<file path="src/rtl/rand_regfile.sv">
// Register file with a constant-zero register, a per-port LFSR at address 1 and 1-cycle registered reads.
// Define RAND_REGFILE_BYPASS_EN to forward a same-cycle write to a read of the same storage address.

module rand_regfile_port #(
  parameter int              WIDTH = 8,
  parameter int              AW    = 3,
  parameter logic [WIDTH-1:0] TAPS = 8'hB8,
  parameter logic [WIDTH-1:0] SEED = 1
) (
  input  logic             clk,
  input  logic             rst,
  input  logic             rd_en,
  input  logic [AW-1:0]    rd_addr,
  input  logic             seed_ld,
  input  logic [WIDTH-1:0] seed_data,
  input  logic [WIDTH-1:0] stor_q,
  output logic [WIDTH-1:0] rd_data,
  output logic             rd_valid
);
  // An all-zero LFSR never leaves zero, so zero seeds become 1.
  localparam logic [WIDTH-1:0] SEED_NZ = (SEED == '0) ? WIDTH'(1) : SEED;

  logic [WIDTH-1:0] lfsr, lfsr_nxt, seed_nz, rd_mux;
  logic             lfsr_rd;

  always_comb begin
    lfsr_nxt = {lfsr[WIDTH-2:0], ^(lfsr & TAPS)};
    seed_nz  = (seed_data == '0) ? WIDTH'(1) : seed_data;
    lfsr_rd  = rd_en && (rd_addr == AW'(1));
    rd_mux   = stor_q;
    if (rd_addr == AW'(0))      rd_mux = '0;
    else if (rd_addr == AW'(1)) rd_mux = lfsr;
  end

  always_ff @(posedge clk) begin
    if (rst) begin
      lfsr     <= SEED_NZ;
      rd_data  <= '0;
      rd_valid <= 1'b0;
    end else begin
      rd_valid <= rd_en;
      if (rd_en) rd_data <= rd_mux;
      // A seed load wins over an advance; the read above still sees the old value.
      if (seed_ld)      lfsr <= seed_nz;
      else if (lfsr_rd) lfsr <= lfsr_nxt;
    end
  end
endmodule

module rand_regfile #(
  parameter int               WIDTH  = 8,
  parameter int               DEPTH  = 8,
  parameter logic [WIDTH-1:0] TAPS   = 8'hB8,
  parameter logic [WIDTH-1:0] SEED_A = 1,
  parameter logic [WIDTH-1:0] SEED_B = 2,
  localparam int              AW     = $clog2(DEPTH)
) (
  input  logic             clk,
  input  logic             rst,
  input  logic             wr_en,
  input  logic [AW-1:0]    wr_addr,
  input  logic [WIDTH-1:0] wr_data,
  input  logic             rd_en_a,
  input  logic [AW-1:0]    rd_addr_a,
  output logic [WIDTH-1:0] rd_data_a,
  output logic             rd_valid_a,
  input  logic             rd_en_b,
  input  logic [AW-1:0]    rd_addr_b,
  output logic [WIDTH-1:0] rd_data_b,
  output logic             rd_valid_b,
  input  logic             seed_ld,
  input  logic [WIDTH-1:0] seed_data
);
  localparam int NUM_PORTS = 2;
  localparam logic [NUM_PORTS-1:0][WIDTH-1:0] SEEDS = {SEED_B, SEED_A};

  logic [WIDTH-1:0]                  mem [DEPTH];
  logic                              wr_ok;
  logic [NUM_PORTS-1:0]              rd_en, rd_valid;
  logic [NUM_PORTS-1:0][AW-1:0]      rd_addr;
  logic [NUM_PORTS-1:0][WIDTH-1:0]   rd_data, stor_q;

  assign rd_en      = {rd_en_b, rd_en_a};
  assign rd_addr    = {rd_addr_b, rd_addr_a};
  assign rd_data_a  = rd_data[0];
  assign rd_data_b  = rd_data[1];
  assign rd_valid_a = rd_valid[0];
  assign rd_valid_b = rd_valid[1];

  // Addresses 0 and 1 are virtual; writes there are dropped (and never forwarded).
  assign wr_ok = wr_en && (wr_addr > AW'(1));

  always_ff @(posedge clk) begin
    if (rst) begin
      for (int i = 0; i < DEPTH; i++) mem[i] <= '0;
    end else if (wr_ok) begin
      mem[wr_addr] <= wr_data;
    end
  end

  always_comb begin
    for (int p = 0; p < NUM_PORTS; p++) begin
      stor_q[p] = mem[rd_addr[p]];
`ifdef RAND_REGFILE_BYPASS_EN
      if (wr_ok && (wr_addr == rd_addr[p])) stor_q[p] = wr_data;
`endif
    end
  end

  for (genvar p = 0; p < NUM_PORTS; p++) begin : g_port
    rand_regfile_port #(
      .WIDTH (WIDTH),
      .AW    (AW),
      .TAPS  (TAPS),
      .SEED  (SEEDS[p])
    ) u_port (
      .clk       (clk),
      .rst       (rst),
      .rd_en     (rd_en[p]),
      .rd_addr   (rd_addr[p]),
      .seed_ld   (seed_ld),
      .seed_data (seed_data),
      .stor_q    (stor_q[p]),
      .rd_data   (rd_data[p]),
      .rd_valid  (rd_valid[p])
    );
  end
endmodule
</file>
<file path="config.mk">
export PLATFORM = asap7
export DESIGN_NAME = rand_regfile
export DESIGN_NICKNAME = d
export VERILOG_FILES = /design/src/rtl/rand_regfile.sv
export SDC_FILE = /design/constraint.sdc
export NUM_CORES = 1
export LEC_CHECK = 0
export ABC_AREA = 1
export ABC_CLOCK_PERIOD_IN_PS = 238
export BUFFER_PORTS_ARGS = -buffer_cell BUFx2_ASAP7_75t_R
export CAP_MARGIN = 0
export CORE_MARGIN = 1
export CORE_UTILIZATION = 60
export CORNER = TC
export DETAILED_ROUTE_END_ITERATION = 12
export PLACE_DENSITY = 0.79
export RECOVER_POWER = 50
export SLEW_MARGIN = 40
export SYNTH_ARGS = -nofsm -noshare
export SYNTH_HDL_FRONTEND = slang
export SYNTH_SLANG_ARGS = --single-unit
</file>
<file path="constraint.sdc">
# times in ps, capacitances in fF
create_clock -name clk -period 238 [get_ports clk]
set_input_delay 23.8 -clock clk [delete_from_list [all_inputs] [get_ports clk]]
set_output_delay 23.8 -clock clk [all_outputs]
set_load 5 [all_outputs]
</file>
After elaboration in Yosys (flattened, before gate mapping)
Memories as Yosys holds them, arrays and structs flattened.
Cells that the tools add are included.
{"block": "word_totals", "latch_bits": 0, "in_bits": 31, "ram_bits": 64, "rom_bits": 0, "out_inout_bits": 18, "mem_count": 1, "ff_bits": 34}
{"memory": "mem", "depth": 8, "word_bits": 8, "read_ports": 2, "rd_clocked_by_memory_dff": 0, "write_ports": 8, "line_no": "77", "rtl": "logic [WIDTH-1:0] mem [DEPTH];"}
{"block": "op_classes", "eq_ne": 2, "n_mux": 17, "reduce_logical": 11, "n_mul": 0, "bitwise_logic": 0, "addsub": 0, "order_cmp": 1, "n_shift": 0, "div": 0}
{"op": "$mux 8", "count": 10}
{"op": "$reduce_xor 8->1", "count": 2}
{"op": "$logic_not 8->1", "count": 1}
{"op": "$reduce_or 8->1", "count": 1}
{"op": "$eq 3x1->1 const B", "count": 2}
{"op": "$logic_not 3->1", "count": 2}
{"op": "$mux 1", "count": 6}
{"op": "$reduce_bool 2->1", "count": 2}
{"op": "$gt 3x1->1 const B", "count": 1}
{"op": "$logic_and 1x1->1", "count": 3}
{"op": "$mux 3", "count": 1}

Depth between registers and ports, before layout
Gate-level depths: netlist of run 1.
{"block": "depth", "ltp_word": 7, "ltp_mapped": 7, "ltp_nobuf": 6}

Hierarchy
A second synthesis of run 1 with hierarchy kept.
{"block": "hier_totals", "hier_cells": 665, "area_unflattened_um2": 82.202}
{"module": "rand_regfile", "cells_each": 410, "seq_area_each_um2": 13.997, "area_each_um2": 51.759, "n_inst": 1}
{"module": "rand_regfile_port at g_port[0].u_port", "cells_each": 132, "seq_area_each_um2": 4.957, "area_each_um2": 15.499, "n_inst": 1}
{"module": "rand_regfile_port at g_port[1].u_port", "cells_each": 123, "seq_area_each_um2": 4.957, "area_each_um2": 14.944, "n_inst": 1}

Least setup slack after synthesis of run 1
OpenSTA, ideal clock, no wires.
{"block": "synth_path", "path_kind": "input-to-reg", "from": "in rd_addr_b[1]", "to": "reg g_port[1].u_port.lfsr[0]", "arrival_ps": 161.5, "setup_slack_ps": 55.7, "stages": 7, "required_ps": 217.2, "setup_ps": 20.8, "path_cell_list": "BUFx6f -> INVx4 -> NAND3x2 -> OAI21x1 -> INVx3 -> AOI21x1 -> AOI21x1"}
{"block": "synth_via", "elab_chain_cells": 3}
{"element": "start: declaration", "line_no": "68", "rtl": "input logic [AW-1:0] rd_addr_b,"}
{"element": "$eq 3x1->1", "line_no": "29", "rtl": "lfsr_rd = rd_en && (rd_addr == AW'(1));"}
{"element": "$logic_and 1x1->1", "line_no": "29"}
{"element": "$reduce_bool 2->1 (no line)"}
{"element": "end signal: assignment", "line_no": "44", "rtl": "if (seed_ld) lfsr <= seed_nz;"}
{"element": "end signal: assignment", "line_no": "45", "rtl": "else if (lfsr_rd) lfsr <= lfsr_nxt;"}
{"element": "end: declaration", "line_no": "23", "rtl": "logic [WIDTH-1:0] lfsr, lfsr_nxt, seed_nz, rd_mux;"}
Every way passes these cells.
A chain may end at the register's enable or synchronous reset.

==> impl_metrics.py, run 1 <==
metrics = {
    "routing": {
        "route.m3.wl_um": 757,
        "drt-initial-drc-count": 79,
        "via_per_inst": 7.177,
        "wire_per_inst_um": 2.058,
        "detail-route-antenna-nets": 0,
        "route.m4.wl_um": 82,
        "vias": 5067,
        "wl_um": 1453,
        "drc": 0,
        "first_pass_iters": 3,
        "drt-m2-wl_um": 573,
    },
    "floorplanning": {
        "core_sq_um": 125.5,
        "die_area_sq_um": 178.9,
        "placementRows": 41,
        "fp.dieW_um": 13.38,
        "chipHeight_um": 13.38,
        "initial_core_util": 0.6187,
        "io_pins": 49,
    },
    "worst_setup_path": {
        "crit_chain": "BUFx2, CKINVDCx16, NAND2x1, NOR2x2, BUFx2, NAND3x1, OAI21x1",
        "r2r_setup_slack_ps": 43,
        "critPathMaxFanout": 17,
        "crit_end": "mem[3][5]",
        "cp.depth": 7,
        "cpMostUsedCell": "BUFx2",
        "endpoint_kind": "flop",
        "rr_endpoint": "g_port[0].u_port.lfsr[0]",
        "startpoint_type": "input pin",
        "r2r_cells": 5,
        "criticalPathCategory": "in2reg",
        "critical_path_required_ps": 297,
        "cp_slowest_cell": "BUFx2",
        "r2r-start": "g_port[0].u_port.lfsr[3]",
        "critPathArrivalTime_ps": 265,
        "critPathTopFamily": "buffers and inverters",
        "worst-path-buf-inv": 3,
        "startpoint": "rst",
        "max_stage_delay_ps": 77,
    },
    "synthesis": {
        "synth_fp_nets": 592,
        "synth_cells": 561,
        "synth_area_leaders": "DFFHQNx1 31%, OAI21x1 13%, AOI21x1 8.9%, NAND3x1 7.6%, NOR2x1 5.2%",
        "synth_area_per_cell_sq_um": 0.1384,
        "yosys.area.top_type_share": 0.3079,
        "synth_seq_area_share": 0.3079,
        "ys_ff_latch": 82,
        "yosysUniqueCellTypes": 32,
        "yosys_warnings": 1,
        "yosysTopAreaCell": "DFFHQNx1",
        "syn-cell-area_sq_um": 77.67,
    },
    "sta": {
        "fin_crit_sh": 0.8636,
        "max_freq_mhz": 4866,
        "setup_viol": 0,
        "worst_pin_slew_ps": 183.5,
        "rsz0062_at_grt": "no",
        "slew_violations": 0,
        "layout_min_cycle_time_ps": 205.5,
        "setup-tns-final_ps": 0,
        "hold_viol": 0,
        "timing.slew.headroom": 0.4265,
        "skew_ps": 3.989,
    },
    "final_layout": {
        "mostFrequentLayoutCells": "86 x OAI21x1, 82 x DFFHQNx1, 71 x BUFx2",
        "fill_cells": 638,
        "drive_above_1_share": 0.2724,
        "utilization": 0.6695,
        "layout_commonest_cell": "OAI21x1",
        "n_antenna_cell": 0,
        "synthToLayoutAreaGrowth_pct": 8.203,
        "nNetsFinal": 650,
    },
    "clock_tree": {
        "insertion_delay_ps": 66,
        "htreeDepth": 3,
        "numCtsBuffers": 9,
        "cts.sinks": 82,
        "path_clk_slew_ps": 27,
        "clockBufferDepth": 2,
        "clockRootBuffer": "BUFx4",
        "cts_tree": "built",
        "post-cts-setup-buffers": 0,
    },
    "min_path": {
        "hold_path_class": "in2reg",
    },
    "power_and_ir_drop": {
        "net-switching-power_w": 0.0002841,
        "combPwrFrac": 0.185,
        "peakVddDrop_v": 0.004393,
        "p_seq_frac": 0.439,
        "switching_share": 0.2854,
        "power_density_nw_per_um2": 11840,
        "leakagePower_nw": 68.04,
        "p_clk_frac": 0.376,
        "p_int_w": 0.0007111,
    },
    "placement": {
        "hpwl_um": 1161,
        "io_buffers": 48,
        "gp_congestion": 0.5879,
    },
    "flow_run": {
        "cap_violations": 0,
    },
    "global_routing": {
        "grt_pass1_vias": 4717,
        "grt_use_total": 0.1037,
        "grt_pass1_wl_um": 2358,
        "grt_max_degree": 33,
        "grt_overflow": 0,
    },
    "run_status": {
        "outcome": "complete, no violations",
    },
}
## synthesized netlist by cell type, drive strengths merged
library cell,n
OAI21,86
DFFHQN,82
AOI21,59
INV,59
NOR2,51
NAND3,49
AO21,44
BUF,39
NAND2,24
AND2,21
AOI211,17
OA21,11
OR4,5
XOR2,5
AND3,3
OR2,3
AOI22,1
CKINVDC,1
OR3,1
## tightest hold or removal path, stage by stage
cell	delay, ps
BUFx2	17
NAND2x1	14
OA21x2	21
AOI21x1	8
## cell type report
cell class / instances / area (sq um) / share of cell area
Sequential cell: 82 / 23.91 / 0.2845
Tap cell: 82 / 2.391 / 0.02845
Clock buffer: 14 / 2.552 / 0.03036
Multi-Input combinational cell: 380 / 45.02 / 0.5357
Clock inverter: 2 / 0.1750 / 0.002082
Timing Repair Buffer: 86 / 6.780 / 0.08067
Inverter: 60 / 3.208 / 0.03817
## flip-flops by register name (all words and copies together), names as in the netlist
name and flops:
g_port.u_port.rd_valid 2, mem 48, g_port.u_port.lfsr 16, g_port.u_port.rd_data 16
## per-layer routing
metal  vias up  part of all wire  global-route usage
M1        1990                 -                   -
M2        2811              0.39              0.2373
M3         230              0.52              0.2152
M4          36             0.056             0.01962
M5           0             0.027             0.03214
M6           0                 0                   0
M7           -                 0                   0
## cells by family after synthesis
group / share of synthesized area
xor gates and xnor gates: 0.01032
buffers and inverters: 0.1102
DFF: 0.3079
AOI/OAI and AO/OA: 0.3219
and+or+nand+nor: 0.2497
## worst min-delay path by stage
stage | start | endpoint | cells past startpoint | slack [ps]
2_1_floorplan | rd_addr_b[2] | g_port[1].u_port.rd_data[0] | 3 | 46
3_3_place_gp | rd_en_a | g_port[0].u_port.rd_valid | 3 | 48
3_5_place_dp | rd_en_a | g_port[0].u_port.rd_valid | 3 | 48
4_1_cts | rd_en_b | g_port[1].u_port.rd_data[0] | 4 | 2
5_1_grt | seed_data[6] | g_port[1].u_port.lfsr[6] | 4 | 1
6_report | seed_data[6] | g_port[0].u_port.lfsr[6] | 4 | 3
## metrics by stage
step	std cells	setup WS, ps	power (W)	hold WS [ps]	area (sq um)
6_report	706	32.47	0.0009953	3.107	84.04
5_1_grt	706	25.80	0.001016	1.027	84.04
4_1_cts	706	42.98	0.0009984	1.731	84.55
3_5_place_dp	673	29.73	0.0006351	47.99	80.58
3_3_place_gp	673	31.97	0.0006333	47.83	80.58
2_1_floorplan	561	55.68	0.0006145	45.53	77.67
## what timing repair did
| action | 4_1_cts | 5_1_grt |
|---|---|---|
| hold buffers | 17 | 0 |
| endpoints found under the setup margin | 0 | 0 |
| hold endpoints to repair | 24 | 0 |
| resized for setup | 0 | 0 |
## power by group through the flow
stage | Combinational [W] | Sequential [W] | Clock, W
final | 0.000184 | 0.000437 | 0.000374
after global routing | 0.000192 | 0.000438 | 0.000386
after CTS | 0.000187 | 0.000437 | 0.000375
after detailed placement | 0.000181 | 0.000454 | 0
after global placement | 0.000180 | 0.000454 | 0
after floorplan | 0.000163 | 0.000452 | 0
Power figures use the tool's default switching activity.
==> run 2, diff against run 1 <==
==> constraint.sdc (replaced) <==
# times in ps, capacitances in fF
create_clock -name clk -period 238 [get_ports clk]
set_input_delay 35.7 -clock clk [delete_from_list [all_inputs] [get_ports clk]]
set_output_delay 35.7 -clock clk [all_outputs]
set_load 5 [all_outputs]
==> run 2 against run 1 <==
Register-to-register slack gained 23 ps. Sequential power about the same. Count of clock-buffer cells in the layout shrank 1. First-iteration DRC count fell by 30%. Via count is 1.8% lower.
==> impl_metrics.py, run 2 (synthesized netlist as in run 1, its figures left out) <==
metrics = {
    "run_status": {
        "outcome": "complete, no violations",
    },
    "sta": {
        "max_freq_mhz": 4752,
        "slew_violations": 0,
        "layout_min_cycle_time_ps": 210.4,
        "setup_slack_ps": 27.55,
        "setup_viol": 0,
        "timing.slew.headroom": 0.4064,
        "setup-tns-final_ps": 0,
        "hold_viol": 0,
        "fin_crit_sh": 0.8842,
        "skew_ps": 4.708,
        "worst_pin_slew_ps": 189.9,
        "hold_slack_ps": 6.069,
        "rsz0062_at_grt": "no",
    },
    "placement": {
        "hpwl_um": 1173,
        "io_buffers": 48,
        "gp_congestion": 0.6127,
        "dp_slack_ps": 15.25,
    },
    "final_layout": {
        "top_regs": "mem x48, g_port.u_port.lfsr x16, g_port.u_port.rd_data x16",
        "layout_commonest_cell": "OAI21x1",
        "nNetsFinal": 635,
        "n_antenna_cell": 0,
        "drive_above_1_share": 0.2549,
        "largest_reg_flops": 48,
        "synthToLayoutAreaGrowth_pct": 6.007,
        "largest_register": "mem",
        "mostFrequentLayoutCells": "86 x OAI21x1, 82 x DFFHQNx1, 59 x AOI21x1",
    },
    "routing": {
        "drt-initial-drc-count": 55,
        "vias": 4977,
        "first_pass_iters": 3,
        "wl_um": 1442,
        "via_per_inst": 7.213,
        "wire_per_inst_um": 2.090,
        "detail-route-antenna-nets": 0,
        "drc": 0,
    },
    "worst_setup_path": {
        "r2r-start": "g_port[0].u_port.lfsr[3]",
        "criticalPathCategory": "in2reg",
        "critPathArrivalTime_ps": 268,
        "r2r_cells": 4,
        "r2r_setup_slack_ps": 66,
        "critPathMaxFanout": 24,
        "critical_path_required_ps": 296,
        "startpoint_type": "input pin",
        "rr_endpoint": "g_port[0].u_port.lfsr[0]",
        "endpoint_kind": "flop",
    },
    "global_routing": {
        "grt_pass1_wl_um": 2379,
        "grt_max_degree": 33,
        "grt_overflow": 0,
        "grt_pass1_vias": 4764,
        "grt_use_total": 0.1039,
    },
    "clock_tree": {
        "cts.sinks": 82,
        "ctsHoldBuffers": 1,
        "insertion_delay_ps": 65,
        "post-cts-setup-buffers": 0,
        "cts_resized": 0,
        "clockBufferDepth": 2,
        "htreeDepth": 3,
        "clockRootBuffer": "BUFx4",
        "path_clk_slew_ps": 24,
        "numCtsBuffers": 9,
        "cts_tree": "built",
    },
    "floorplanning": {
        "initial_core_util": 0.6187,
        "placementRows": 41,
        "fp.dieW_um": 13.38,
        "die_area_sq_um": 178.9,
        "io_pins": 49,
        "core_sq_um": 125.5,
        "chipHeight_um": 13.38,
    },
    "flow_run": {
        "cap_violations": 0,
    },
    "power_and_ir_drop": {
        "power_density_nw_per_um2": 11070,
        "leakagePower_nw": 65.96,
        "peakVddDrop_v": 0.003675,
    },
    "min_path": {
        "hold_depth": 3,
        "hold_end": "g_port[0].u_port.lfsr[0]",
        "hp-start": "seed_ld",
        "hold_path_class": "in2reg",
    },
}
-- run 2: cell count changes in the layout (fill, tap and decap cells not counted), sizes merged --
cell	delta
BUF	-16
-- run 2: critical path: stages --
cell	delay (ps)
BUFx2	36
CKINVDCx16	16
NAND2x1	27
NOR2x2	13
BUFx2	70
NAND3x1	41
OAI21x1	16
-- run 2: worst max path at each step --
stage	startpoint	end	slack, ps	depth (start not counted)
floorplan	rd_addr_b[1]	g_port[1].u_port.lfsr[0]	44	7
global placement	rst	mem[5][4]	20	7
detailed placement	rst	mem[5][6]	15	7
CTS	g_port[0].u_port.rd_data[7]	rd_data_a[7]	33	2
global route	rst	mem[6][5]	23	7
finish	rst	mem[4][7]	28	7
-- run 2: metal layers --
metal | part of all wire | vias up | global-route usage | routed length [um]
M5 | 0.028 | 0 | 0.03237 | 41
M2 | 0.40 | 2768 | 0.2373 | 576
M4 | 0.053 | 38 | 0.02140 | 77
M6 | 0 | 0 | 0 | 0
M3 | 0.52 | 211 | 0.2145 | 746
M7 | 0 | - | 0 | 0
M1 | - | 1960 | - | -
-- run 2: final cells by class --
cell class	instances	area (sq um)
tap	82	2.391
timing repair buffer	71	5.730
fill	667	43.20
inverter	60	3.208
clock buffer	13	1.837
clock inverter	2	0.1750
sequential	82	23.91
multi-input combinational	380	45.08
-- run 2: stage by stage --
step	util	cell area [sq um]	instances	power, W
after floorplan	-	77.67	561	0.0006145
after global placement	0.6422	80.61	674	0.0006334
after detailed placement	0.6422	80.61	674	0.0006360
after CTS	0.6588	82.70	690	0.0009143
after global routing	0.6559	82.33	690	0.0009343
final	0.6559	82.33	690	0.0009110
-- run 2: report_power, final --
part           switching (W)  total (W)  internal [W]
registers          0.0000138   0.000437      0.000423
clock network       0.000140   0.000293      0.000153
logic               0.000118   0.000181     0.0000627
==> run 3, diff against run 2 <==
--- a/config.mk
+++ b/config.mk
@@ -13,9 +13,11 @@
 export CORE_UTILIZATION = 60
 export CORNER = TC
 export DETAILED_ROUTE_END_ITERATION = 12
-export PLACE_DENSITY = 0.79
+export PLACE_DENSITY = 0.78
 export RECOVER_POWER = 50
 export SLEW_MARGIN = 40
 export SYNTH_ARGS = -nofsm -noshare
 export SYNTH_HDL_FRONTEND = slang
+export SYNTH_HIERARCHICAL = 1
+export SYNTH_MINIMUM_KEEP_SIZE = 0
 export SYNTH_SLANG_ARGS = --single-unit
==> run 3 against run 2 <==
Wire length grew 5.6%. Area after synthesis grew 5.8%. Global-route usage shrank 0.21 points. Worst hold slack gained 4.3 ps. Total power grew 9.8%. Non-clock buffer count grew 11. First-iteration DRC count grew 38%. Combinational power grew 12%. Via count grew 8.5%. Synthesized cell count grew 19%. Count of clock-buffer cells in the layout grew 2.
==> impl_metrics.py, run 3 <==
metrics = {
    "run_status": {
        "outcome": "complete, no violations",
    },
    "final_layout": {
        "top_regs": "mem x48, g_port.u_port/lfsr x16, g_port.u_port/rd_data x16",
        "drive_above_1_share": 0.2632,
        "synthToLayoutAreaGrowth_pct": 9.205,
        "n_antenna_cell": 0,
        "layout_commonest_cell": "OAI21x1",
        "multi_input_area_sq_um": 49.51,
        "largest_register": "mem",
        "largest_reg_flops": 48,
        "seq_area_sq_um": 23.91,
        "mostFrequentLayoutCells": "94 x OAI21x1, 82 x DFFHQNx1, 74 x INVx1",
        "fill_cells": 724,
        "nNetsFinal": 749,
        "layout.cells.non_filler": 808,
    },
    "global_routing": {
        "grt_pass1_vias": 5227,
        "grt_overflow": 0,
        "grt_pass1_wl_um": 2484,
        "grt_use_total": 0.1018,
        "grt_max_degree": 25,
    },
    "sta": {
        "worst_pin_slew_ps": 139.4,
        "hold_viol": 0,
        "setup_viol": 0,
        "fin_crit_sh": 0.9151,
        "hold_slack_ps": 10.33,
        "rsz0062_at_grt": "no",
        "skew_ps": 4.184,
        "layout_min_cycle_time_ps": 217.8,
        "slew_violations": 0,
        "setup_slack_ps": 20.21,
        "max_freq_mhz": 4591,
        "timing.slew.headroom": 0.5642,
    },
    "placement": {
        "gp_congestion": 0.6081,
        "hpwl_um": 1244,
        "placed_cells": 786,
        "io_buffers": 48,
        "dp_slack_ps": -5.394,
    },
    "power_and_ir_drop": {
        "leakagePower_nw": 76.95,
        "combPwrFrac": 0.202,
        "switching_share": 0.2774,
        "p_seq_frac": 0.433,
        "p_clk_frac": 0.365,
        "power_density_nw_per_um2": 11150,
        "net-switching-power_w": 0.0002776,
        "peakVddDrop_v": 0.005160,
        "p_int_w": 0.0007230,
    },
    "worst_setup_path": {
        "worst-path-buf-inv": 1,
        "critical_path_required_ps": 291,
        "criticalPathCategory": "reg2reg",
        "crit_chain": "INVx1, NAND2x1, AOI21x1, NOR2x1, OAI21x1, AND2x2, AO22x1, OA21x2",
        "endpoint_kind": "flop",
        "critPathMaxFanout": 2,
        "max_stage_delay_ps": 61,
        "critPathArrivalTime_ps": 270,
        "critPathTopFamily": "compound AO/OA/AOI/OAI gates",
        "cp_slowest_cell": "DFFHQNx1",
        "startpoint_type": "flop",
    },
    "floorplanning": {
        "chipHeight_um": 13.70,
        "fp.dieW_um": 13.70,
        "core_sq_um": 135.4,
        "placementRows": 43,
        "die_area_sq_um": 187.8,
        "io_pins": 49,
        "initial_core_util": 0.6070,
    },
    "synthesis": {
        "async_flop_share": 0,
        "synth_cells": 665,
        "syn-cell-area_sq_um": 82.20,
        "synth_compound_area_frac": 0.2501,
        "synth_area_leaders": "DFFHQNx1 29%, OAI21x1 13%, NAND3x1 9.6%, NOR2x1 7.7%, NAND2x1 6.9%",
        "synthAdderAreaFrac": 0,
        "ys_ff_latch": 82,
        "yosysUniqueCellTypes": 31,
        "yosys-top-cells-count": "94 x OAI21x1, 82 x DFFHQNx1, 74 x INVx1, 72 x NOR2x1, 65 x NAND2x1",
        "yosys_warnings": 34,
        "synthSimpleGateAreaFrac": 0.3432,
        "ys_dominant_reg_cell": "DFFHQNx1",
        "synth_area_per_cell_sq_um": 0.1236,
        "yosysMostFrequentCell": "OAI21x1",
        "yosysTopAreaCell": "DFFHQNx1",
        "yosys.area.top_type_share": 0.2909,
        "synth_seq_area_share": 0.2909,
        "synth_fp_nets": 696,
        "synth_comb_area_leader": "simple AND/OR/NAND/NOR gates",
        "synth-xor-area-share": 0.009755,
    },
    "routing": {
        "drc": 0,
        "via_per_inst": 6.686,
        "wl_um": 1523,
        "detail-route-antenna-nets": 0,
        "vias": 5402,
        "drt-initial-drc-count": 76,
        "wire_per_inst_um": 1.885,
        "first_pass_iters": 3,
    },
    "clock_tree": {
        "cts_resized": 0,
        "clockRootBuffer": "BUFx4",
        "clockBufferDepth": 2,
        "cts_tree": "built",
        "path_clk_slew_ps": 25,
        "htreeDepth": 3,
        "cts.sinks": 82,
        "insertion_delay_ps": 65,
        "ctsHoldBuffers": 7,
        "post-cts-setup-buffers": 0,
        "numCtsBuffers": 9,
    },
    "min_path": {
        "hold_path_class": "in2reg",
    },
    "flow_run": {
        "cap_violations": 0,
    },
}
run 3: cell types whose count changed after synthesis, moves of 8 or more:
| cell | previous run | this run |
|---|---|---|
| AO21x1 | 44 | 13 |
| NAND2x1 | 22 | 65 |
| AND2x2 | 21 | 50 |
| OR3x1 | 1 | 16 |
| NAND3x1 | 37 | 49 |
| AOI22x1 | 1 | 10 |
| AOI211x1 | 17 | 0 |
| INVx1 | 49 | 74 |
| AO22x1 | 0 | 8 |
| NOR2x1 | 46 | 72 |
| OAI21x1 | 86 | 94 |
| AOI21x1 | 59 | 44 |
| NAND3x2 | 12 | 0 |
run 3: logic make-up (layout without fill, tap and decap cells):
logic type,Yosys count,in the layout
AOI/OAI and AO/OA,177,177
buffers and inverters,130,187
DFF,82,82
and+or+nand+nor,271,271
xor gates and xnor gates,5,5
run 3: power groups by stage:
stage	clock, W	sequential, W	combinational, W
2_1_floorplan	0	0.000449	0.000172
3_3_place_gp	0	0.000451	0.000198
3_5_place_dp	0	0.000451	0.000200
4_1_cts	0.000368	0.000434	0.000203
5_1_grt	0.000380	0.000434	0.000211
6_report	0.000365	0.000434	0.000202
run 3: worst paths after layout:
| path | from | to | slack (ps) | cells after the start |
|---|---|---|---|---|
| setup reg to reg | mem[6][3] | g_port[1].u_port/rd_data[3] | 20 | 8 |
| hold / removal | wr_data[3] | mem[6][3] | 10 | 3 |
| setup / recovery | mem[6][3] | g_port[1].u_port/rd_data[3] | 20 | 8 |
| hold reg to reg | mem[4][3] | mem[4][3] | 51 | 1 |
run 3: metrics by stage:
step           total power, W  cell area [sq um]  setup TNS (ps)    util
2_1_floorplan       0.0006211              82.20               0       -
3_3_place_gp        0.0006486              86.66          -10.33  0.6400
3_5_place_dp        0.0006514              86.66          -31.81  0.6400
4_1_cts              0.001005              89.84               0  0.6634
5_1_grt              0.001026              89.77               0  0.6629
6_report             0.001001              89.77               0  0.6629
run 3: final cells by class:
cell class,instances,share of cell area
inverter,90,0.04775
timing repair buffer,82,0.07666
clock buffer,15,0.02972
sequential,82,0.2664
tap,86,0.02794
multi-input combinational,453,0.5516
run 3: routing by layer:
| metal | share of wire | routed length (um) | track usage |
|---|---|---|---|
| M4 | 0.064 | 98 | 0.03039 |
| M6 | 0 | 0 | 0 |
| M5 | 0.019 | 29 | 0.02216 |
| M7 | 0 | 0 | 0 |
| M2 | 0.37 | 568 | 0.2102 |
| M3 | 0.54 | 827 | 0.2270 |
run 3: worst register-to-register path: stages, from the launching register on:
cell and delay, ps:
DFFHQNx1 61, INVx1 23, NAND2x1 14, AOI21x1 16
NOR2x1 14, OAI21x1 13, AND2x2 22, AO22x1 21
OA21x2 21
